[src/rtl/vga_axil_slave_if.sv]
// AXI4-Lite slave-side bus bundle for the VGA register port.
// The master modport is the bus initiator and the slave modport is the register block.
interface vga_axil_slave_if #(
   parameter int unsigned DW = 32,
   parameter int unsigned AW = 13
);
   localparam int unsigned SW = DW / 8;

   logic          awvalid;
   logic          awready;
   logic [AW-1:0] awaddr;
   logic          wvalid;
   logic          wready;
   logic [DW-1:0] wdata;
   logic [SW-1:0] wstrb;
   logic          bvalid;
   logic          bready;
   logic [1:0]    bresp;
   logic          arvalid;
   logic          arready;
   logic [AW-1:0] araddr;
   logic          rvalid;
   logic          rready;
   logic [DW-1:0] rdata;
   logic [1:0]    rresp;

   modport master (
      output awvalid, awaddr, wvalid, wdata, wstrb, bready, arvalid, araddr, rready,
      input  awready, wready, bvalid, bresp, arready, rvalid, rdata, rresp
   );

   modport slave (
      input  awvalid, awaddr, wvalid, wdata, wstrb, bready, arvalid, araddr, rready,
      output awready, wready, bvalid, bresp, arready, rvalid, rdata, rresp
   );
endinterface

[src/rtl/vga_axil_slave.sv]
// AXI4-Lite slave bridging CPU accesses to the VGA core's simple latched write/read port.
// Optional macro VGA_AXIL_ERR_RESP_EN enables address range checking with SLVERR responses.
module vga_axil_slave #(
   parameter int unsigned C_AXI_DATA_WIDTH = 32,
   parameter int unsigned C_AXI_ADDR_WIDTH = 13,
   parameter int unsigned READ_LAT         = 4
) (
   input  logic                            clk_i,
   input  logic                            rstn_i,
   vga_axil_slave_if.slave                 s_axil,
   output logic [C_AXI_ADDR_WIDTH-1:0]     axil_waddr_o,
   output logic [C_AXI_DATA_WIDTH-1:0]     axil_wdata_o,
   output logic [C_AXI_DATA_WIDTH/8-1:0]   axil_wstrb_o,
   output logic                            axil_wready_o,
   output logic [C_AXI_ADDR_WIDTH-1:0]     axil_raddr_o,
   output logic                            axil_rreq_o,
   input  logic [C_AXI_DATA_WIDTH-1:0]     axil_rdata_i
);
   localparam int unsigned CW = (READ_LAT > 1) ? $clog2(READ_LAT) : 1;

   typedef enum logic [1:0] {W_IDLE, W_ISSUE, W_RESP} w_state_t;
   typedef enum logic [1:0] {R_IDLE, R_WAIT, R_RESP} r_state_t;

   w_state_t      w_state;
   r_state_t      r_state;
   logic          aw_hs, w_hs, ar_hs;
   logic          aw_done, w_done;
   logic          w_err, r_err, w_err_q;
   logic [CW-1:0] lat_cnt;

   always_comb begin
      aw_hs = s_axil.awvalid & s_axil.awready;
      w_hs  = s_axil.wvalid  & s_axil.wready;
      ar_hs = s_axil.arvalid & s_axil.arready;
   end

`ifdef VGA_AXIL_ERR_RESP_EN
   // The write address may arrive this cycle or may already sit in axil_waddr_o.
   logic [C_AXI_ADDR_WIDTH-1:0] w_addr_eff;
   always_comb begin
      w_addr_eff = aw_hs ? s_axil.awaddr : axil_waddr_o;
      w_err      = (32'(w_addr_eff) >= 32'd6496);
      r_err      = !s_axil.araddr[12] || (32'(s_axil.araddr) >= 32'd6496);
   end
`else
   always_comb begin
      w_err = 1'b0;
      r_err = 1'b0;
   end
`endif

   // Write path: collect AW and W in any order, strobe the core once, then respond.
   always_ff @(posedge clk_i or negedge rstn_i) begin
      if (!rstn_i) begin
         w_state        <= W_IDLE;
         aw_done        <= 1'b0;
         w_done         <= 1'b0;
         w_err_q        <= 1'b0;
         s_axil.awready <= 1'b0;
         s_axil.wready  <= 1'b0;
         s_axil.bvalid  <= 1'b0;
         s_axil.bresp   <= 2'b00;
         axil_wready_o  <= 1'b0;
         axil_waddr_o   <= '0;
         axil_wdata_o   <= '0;
         axil_wstrb_o   <= '0;
      end else begin
         case (w_state)
            W_IDLE: begin
               if (aw_hs) axil_waddr_o <= s_axil.awaddr;
               if (w_hs) begin
                  axil_wdata_o <= s_axil.wdata;
                  axil_wstrb_o <= s_axil.wstrb;
               end
               if ((aw_done || aw_hs) && (w_done || w_hs)) begin
                  w_state        <= W_ISSUE;
                  aw_done        <= 1'b0;
                  w_done         <= 1'b0;
                  s_axil.awready <= 1'b0;
                  s_axil.wready  <= 1'b0;
                  axil_wready_o  <= !w_err;
                  w_err_q        <= w_err;
               end else begin
                  aw_done        <= aw_done || aw_hs;
                  w_done         <= w_done  || w_hs;
                  s_axil.awready <= !(aw_done || aw_hs);
                  s_axil.wready  <= !(w_done  || w_hs);
               end
            end
            W_ISSUE: begin
               axil_wready_o <= 1'b0;
               s_axil.bvalid <= 1'b1;
               s_axil.bresp  <= w_err_q ? 2'b10 : 2'b00;
               w_state       <= W_RESP;
            end
            W_RESP: begin
               if (s_axil.bready) begin
                  s_axil.bvalid  <= 1'b0;
                  s_axil.awready <= 1'b1;
                  s_axil.wready  <= 1'b1;
                  w_state        <= W_IDLE;
               end
            end
            default: w_state <= W_IDLE;
         endcase
      end
   end

   // Read path: hold the request for READ_LAT cycles, then capture and present the data.
   always_ff @(posedge clk_i or negedge rstn_i) begin
      if (!rstn_i) begin
         r_state        <= R_IDLE;
         lat_cnt        <= '0;
         s_axil.arready <= 1'b0;
         s_axil.rvalid  <= 1'b0;
         s_axil.rresp   <= 2'b00;
         s_axil.rdata   <= '0;
         axil_raddr_o   <= '0;
         axil_rreq_o    <= 1'b0;
      end else begin
         case (r_state)
            R_IDLE: begin
               s_axil.arready <= 1'b1;
               if (ar_hs) begin
                  s_axil.arready <= 1'b0;
                  axil_raddr_o   <= s_axil.araddr;
                  if (r_err) begin
                     s_axil.rvalid <= 1'b1;
                     s_axil.rresp  <= 2'b10;
                     s_axil.rdata  <= '0;
                     r_state       <= R_RESP;
                  end else begin
                     axil_rreq_o <= 1'b1;
                     lat_cnt     <= '0;
                     r_state     <= R_WAIT;
                  end
               end
            end
            R_WAIT: begin
               if (lat_cnt == CW'(READ_LAT - 1)) begin
                  s_axil.rdata  <= axil_rdata_i;
                  s_axil.rresp  <= 2'b00;
                  s_axil.rvalid <= 1'b1;
                  axil_rreq_o   <= 1'b0;
                  r_state       <= R_RESP;
               end else begin
                  lat_cnt <= lat_cnt + CW'(1);
               end
            end
            R_RESP: begin
               if (s_axil.rready) begin
                  s_axil.rvalid  <= 1'b0;
                  s_axil.arready <= 1'b1;
                  r_state        <= R_IDLE;
               end
            end
            default: r_state <= R_IDLE;
         endcase
      end
   end
endmodule

[src/flat_wrapper.sv]
// flat-port wrapper written by rule: the top's interface ports become plain ports
module vga_axil_slave_flat 
#(
   parameter int unsigned C_AXI_DATA_WIDTH = 32,
   parameter int unsigned C_AXI_ADDR_WIDTH = 13,
   parameter int unsigned READ_LAT         = 4
)
  (clk_i, rstn_i, axil_waddr_o, axil_wdata_o, axil_wstrb_o, axil_wready_o, axil_raddr_o, axil_rreq_o, axil_rdata_i, s_axil_awvalid, s_axil_awaddr, s_axil_wvalid, s_axil_wdata, s_axil_wstrb, s_axil_bready, s_axil_arvalid, s_axil_araddr, s_axil_rready, s_axil_awready, s_axil_wready, s_axil_bvalid, s_axil_bresp, s_axil_arready, s_axil_rvalid, s_axil_rdata, s_axil_rresp);
  vga_axil_slave_if #(.DW((32)), .AW((13))) s_axil_i ();
  input  logic clk_i;
  input  logic rstn_i;
  output logic [C_AXI_ADDR_WIDTH-1:0] axil_waddr_o;
  output logic [C_AXI_DATA_WIDTH-1:0] axil_wdata_o;
  output logic [C_AXI_DATA_WIDTH/8-1:0] axil_wstrb_o;
  output logic axil_wready_o;
  output logic [C_AXI_ADDR_WIDTH-1:0] axil_raddr_o;
  output logic axil_rreq_o;
  input  logic [C_AXI_DATA_WIDTH-1:0] axil_rdata_i;
  input wire logic [$bits(s_axil_i.awvalid)-1:0] s_axil_awvalid;
  input wire logic [$bits(s_axil_i.awaddr)-1:0] s_axil_awaddr;
  input wire logic [$bits(s_axil_i.wvalid)-1:0] s_axil_wvalid;
  input wire logic [$bits(s_axil_i.wdata)-1:0] s_axil_wdata;
  input wire logic [$bits(s_axil_i.wstrb)-1:0] s_axil_wstrb;
  input wire logic [$bits(s_axil_i.bready)-1:0] s_axil_bready;
  input wire logic [$bits(s_axil_i.arvalid)-1:0] s_axil_arvalid;
  input wire logic [$bits(s_axil_i.araddr)-1:0] s_axil_araddr;
  input wire logic [$bits(s_axil_i.rready)-1:0] s_axil_rready;
  output wire logic [$bits(s_axil_i.awready)-1:0] s_axil_awready;
  output wire logic [$bits(s_axil_i.wready)-1:0] s_axil_wready;
  output wire logic [$bits(s_axil_i.bvalid)-1:0] s_axil_bvalid;
  output wire logic [$bits(s_axil_i.bresp)-1:0] s_axil_bresp;
  output wire logic [$bits(s_axil_i.arready)-1:0] s_axil_arready;
  output wire logic [$bits(s_axil_i.rvalid)-1:0] s_axil_rvalid;
  output wire logic [$bits(s_axil_i.rdata)-1:0] s_axil_rdata;
  output wire logic [$bits(s_axil_i.rresp)-1:0] s_axil_rresp;
  assign s_axil_i.awvalid = s_axil_awvalid;
  assign s_axil_i.awaddr = s_axil_awaddr;
  assign s_axil_i.wvalid = s_axil_wvalid;
  assign s_axil_i.wdata = s_axil_wdata;
  assign s_axil_i.wstrb = s_axil_wstrb;
  assign s_axil_i.bready = s_axil_bready;
  assign s_axil_i.arvalid = s_axil_arvalid;
  assign s_axil_i.araddr = s_axil_araddr;
  assign s_axil_i.rready = s_axil_rready;
  assign s_axil_awready = s_axil_i.awready;
  assign s_axil_wready = s_axil_i.wready;
  assign s_axil_bvalid = s_axil_i.bvalid;
  assign s_axil_bresp = s_axil_i.bresp;
  assign s_axil_arready = s_axil_i.arready;
  assign s_axil_rvalid = s_axil_i.rvalid;
  assign s_axil_rdata = s_axil_i.rdata;
  assign s_axil_rresp = s_axil_i.rresp;
  vga_axil_slave #(.C_AXI_DATA_WIDTH(C_AXI_DATA_WIDTH), .C_AXI_ADDR_WIDTH(C_AXI_ADDR_WIDTH), .READ_LAT(READ_LAT)) u_core (.clk_i(clk_i), .rstn_i(rstn_i), .s_axil(s_axil_i), .axil_waddr_o(axil_waddr_o), .axil_wdata_o(axil_wdata_o), .axil_wstrb_o(axil_wstrb_o), .axil_wready_o(axil_wready_o), .axil_raddr_o(axil_raddr_o), .axil_rreq_o(axil_rreq_o), .axil_rdata_i(axil_rdata_i));
endmodule
[config.mk]
export PLATFORM = ihp-sg13g2
export DESIGN_NAME = vga_axil_slave_flat
export DESIGN_NICKNAME = d
export VERILOG_FILES = /design/src/rtl/vga_axil_slave_if.sv /design/src/rtl/vga_axil_slave.sv /design/src/flat_wrapper.sv
export SDC_FILE = /design/constraint.sdc
export NUM_CORES = 1
export LEC_CHECK = 0
export CORE_UTILIZATION = 40
export DETAILED_ROUTE_END_ITERATION = 6
export DONT_BUFFER_PORTS = 1
export GPL_TIMING_DRIVEN = 0
export HOLD_SLACK_MARGIN = 0.08
export SETUP_SLACK_MARGIN = 0.05
export SLEW_MARGIN = 20
export SYNTH_ARGS = -nofsm -noshare
export SYNTH_HDL_FRONTEND = slang
export SYNTH_SLANG_ARGS = --single-unit
[constraint.sdc]
create_clock -name clk_i -period 1.05 [get_ports clk_i]
set_clock_uncertainty 0.1 [all_clocks]
set_input_delay 0.105 -clock clk_i [delete_from_list [all_inputs] [get_ports clk_i]]
set_output_delay 0.105 -clock clk_i [all_outputs]
set_load 0.02 [all_outputs]
==> results.md <==
- Status: complete, but fails checks
- Failing checks: hold timing, fanout limit, setup timing
- WL Metal3: 7166 um
- PD cells: 1645 nW/um^2
- Most used flip-flop cell after synthesis: dfrbpq_1
- Drt total wl: about 17000 um
- Detail Placement HPWL: 10950 um
- Area leader, netlist: dfrbpq_1
- Grt ovf: 0
- Worst Hold Class: in2async
- Yosys top cell area share: 67.84%
- DR vias: between 2k and 3k
- Worst reg2reg path startpoint: u_core.s_axil.wready$_DFFE_PN0P_
- Diodes inserted: 0
- Arrival time of the worst setup path: 1.17 ns
- Site Rows: 36
- Leak Pwr: 633.2 nW
- Final Slew Violations: 0
- Largest net degree at the start of global routing: 110
- Synth Cell Area: about 7900 sq um
- Slew @ Worst Pin: between 0.15 and 0.2 ns
- Metal4 WL: between 200 and 250 um
- Switching Share: between 20% and 30%
- RSZ-0062 raised after global routing: yes
- Routed Metal2 length: 9673 um
- Count leader, synth: dfrbpq_1
- CP top delay family: buffers and inverters
- Synth warnings: 1
- Main area contributors after synthesis: dfrbpq_1 68%, mux2_1 21%, buf_16 1.7%
- Reg2reg setup slack: -0.04 ns
- Synth Register Bits: 109
- Net switching power: 0.004475 W
- DRT Pass-1 Iters: 4
- CTS clk-pin slew, worst paths: ~0.030 ns
- Fin area: 11110 sq um
- Tcrit/Tclk final: 104.3%
- Vias per inst: 6.230
- Post-Synthesis Cells: roughly 270
- Post-CTS Hold Buffers: 99
- Max-slew headroom: around 93%
- Area post-placement: about 8000 sq um
- Clock root buffer: buf_8
- Startpoint types: flop
- Initial Util: 41.41%
- Final nets: 530
- Clock Latency Late Sink: just under 0.3 ns
- Initial antenna violation count: 0
- Most instantiated cells after synthesis: 109 x dfrbpq_1, 89 x mux2_1, 12 x inv_1, 7 x a21oi_1, 6 x mux2_2
- Buf+Inv Stages, Crit Path: 4
- Mean Syn Cell Area: 28.83 sq um
- Seq/Total Area, Yosys: 67.84%
- Comb pwr share: between 20% and 30%
- Crit-path slowest cell: dfrbpq_2
- CP peak stage delay: around 0.24 ns
- F_max: approximately 0.91 GHz
- Seq pwr share: between 50% and 60%
- I/O Buffers: 0
- Critical path, cell by cell: and3_1, buf_8, buf_16, buf_16, buf_16, mux2_1
- N_taps: 0
- Clock network power share: about a fifth
- Hold_ws: -0.1837 ns
- VDD IR max: around 0.013 V
- Clk sink count: ~110
- CTS Buffer Depth: 2
- Vias in the first global route: between 2k and 3k
- Chip Width: approximately 180 um
- R2R Path End: u_core.axil_wdata_o[7]$_DFFE_PN0P_
- R2R depth: 6
- # setup viols final: 38
- Power Internal: between 0.01 and 0.015 W
- Most frequent CP cell: buf_16
- Critical path class: reg2reg
- Minimum clock period: 1.095 ns
- Post-DRT Antenna Nets: 0
- DIE AREA: 30720 sq um
- Die Y: ~180 um
- DRC viols: 0
- Req. time, crit path: between 1 and 1.5 ns
- Count of cell types in the netlist: 25
- First-pass GRT wire length: about 25000 um
- Htree depth: 4
- Total chip power: around 0.018 W
- Core region area: around 19000 sq um
- Max-fanout violation count: 1
- Endpoints failing hold: 109
- CTS tree: built
- Highest metal used: Metal4
- CP Capture Type: flop
- All-Layer GR Usage: around 7.4%
- Worst-path fanout max: 8
- Share of layout cells above drive strength 1: roughly 15%
- DR iter-0 viols: ~160
- Max-cap viol count: 0
- Num CTS Buffers: 17
- Wire per inst: 39.68 um
- GPL Wtd Cong: approximately 0.56
- Area Overhead vs Synth: 41.13%
- Final worst slack: -0.04475 ns
- IO Pins: 206
==> power by group through the flow <==
stage | Clock (W) | Combinational [W] | Sequential [W]
after global placement | 0 | 0.00271 | 0.0107
final | 0.00345 | 0.00413 | 0.0107
after CTS | 0.00349 | 0.00384 | 0.0107
after floorplan | 0 | 0.00248 | 0.0102
after global routing | 0.00365 | 0.00443 | 0.0109
after detailed placement | 0 | 0.00286 | 0.0107
==> cells in the final DEF (no fill, tap or decap), types with 2 or more instances in the layout <==
cell type / instances
dfrbpq_2: 7
nor2_2: 2
tielo: 4
buf_2: 5
dlygate4sd3_1: 99
a21o_1: 4
dfrbpq_1: 102
buf_8: 10
buf_1: 21
inv_1: 14
and2_1: 4
mux2_2: 6
a21oi_1: 7
nand2_1: 2
mux2_1: 89
buf_16: 32
and3_1: 3
nand3_1: 5
o21ai_1: 3
nand2b_1: 2
==> logic make-up after synthesis <==
logic type | synth area share, %
AO/OA/AOI/OAI | 2.120
buffers and inverters | 5.095
flip-flops | 67.84
multiplexers | 22.04
other | 0.09221
AND/OR/NAND/NOR | 2.812
==> final cells by class <==
class / count / area, sq um
Buffer: 16 / 428.2
Inverter: 12 / 70.76
Clock buffer: 17 / 749.3
Fill cell: 827 / 7900
Tie cell: 4 / 29.03
Multi-Input combinational cell: 135 / 2137
Timing Repair Buffer: 134 / 2324
Sequential cell: 109 / 5352
Clock inverter: 3 / 16.33
==> layer usage <==
layer | track usage [%] | vias up
Metal5 | 0 | -
Metal3 | 10.93 | 31
Metal2 | 19.81 | 1300
Metal4 | 0.02949 | 0
Metal1 | - | 1348
==> metrics by stage <==
step,hold WS [ns],cells,utilization (%),worst slack [ns],TNS (ns)
finish,-0.1837,430,58.44,-0.04475,-0.9111
global route,-0.1658,430,58.44,-0.09155,-2.830
CTS,-0.1692,423,57.46,-0.05514,-1.180
detailed placement,0.1295,285,41.87,-0.7564,-31.24
global placement,0.1279,276,41.52,-0.06194,-1.750
floorplan,0.1020,276,-,0.05032,0
==> registers in the layout (all words and copies together), names as in the netlist, 2 cells and up <==
name / count
u_core.axil_wstrb_o: 4
u_core.r_state: 2
u_core.w_state: 2
u_core.axil_waddr_o: 13
u_core.s_axil.rdata: 32
u_core.axil_raddr_o: 13
u_core.axil_wdata_o: 32
u_core.lat_cnt: 2
==> how the worst max path moves through the flow <==
stage | from | to | slack [ns] | cells past startpoint
CTS | u_core.w_state[0]$_DFFE_PN0P_ | u_core.axil_wdata_o[13]$_DFFE_PN0P_ | -0.06 | 7
floorplan | u_core.w_state[0]$_DFFE_PN0P_ | u_core.axil_wdata_o[0]$_DFFE_PN0P_ | 0.05 | 5
detailed placement | u_core.w_state[0]$_DFFE_PN0P_ | u_core.axil_wdata_o[11]$_DFFE_PN0P_ | -0.76 | 7
global route | u_core.w_state[0]$_DFFE_PN0P_ | u_core.axil_wdata_o[7]$_DFFE_PN0P_ | -0.09 | 7
global placement | u_core.w_state[0]$_DFFE_PN0P_ | u_core.axil_wdata_o[14]$_DFFE_PN0P_ | -0.06 | 5
finish | u_core.s_axil.wready$_DFFE_PN0P_ | u_core.axil_wdata_o[7]$_DFFE_PN0P_ | -0.04 | 6
==> timing repair <==
item,4_1_cts,5_1_grt
hold endpoints to repair,216,109
resized for setup,50,16
setup buffers,19,8
endpoints found under the setup margin,81,95
pin swaps,5,3
No activity file was read; power rests on OpenSTA's default activity.
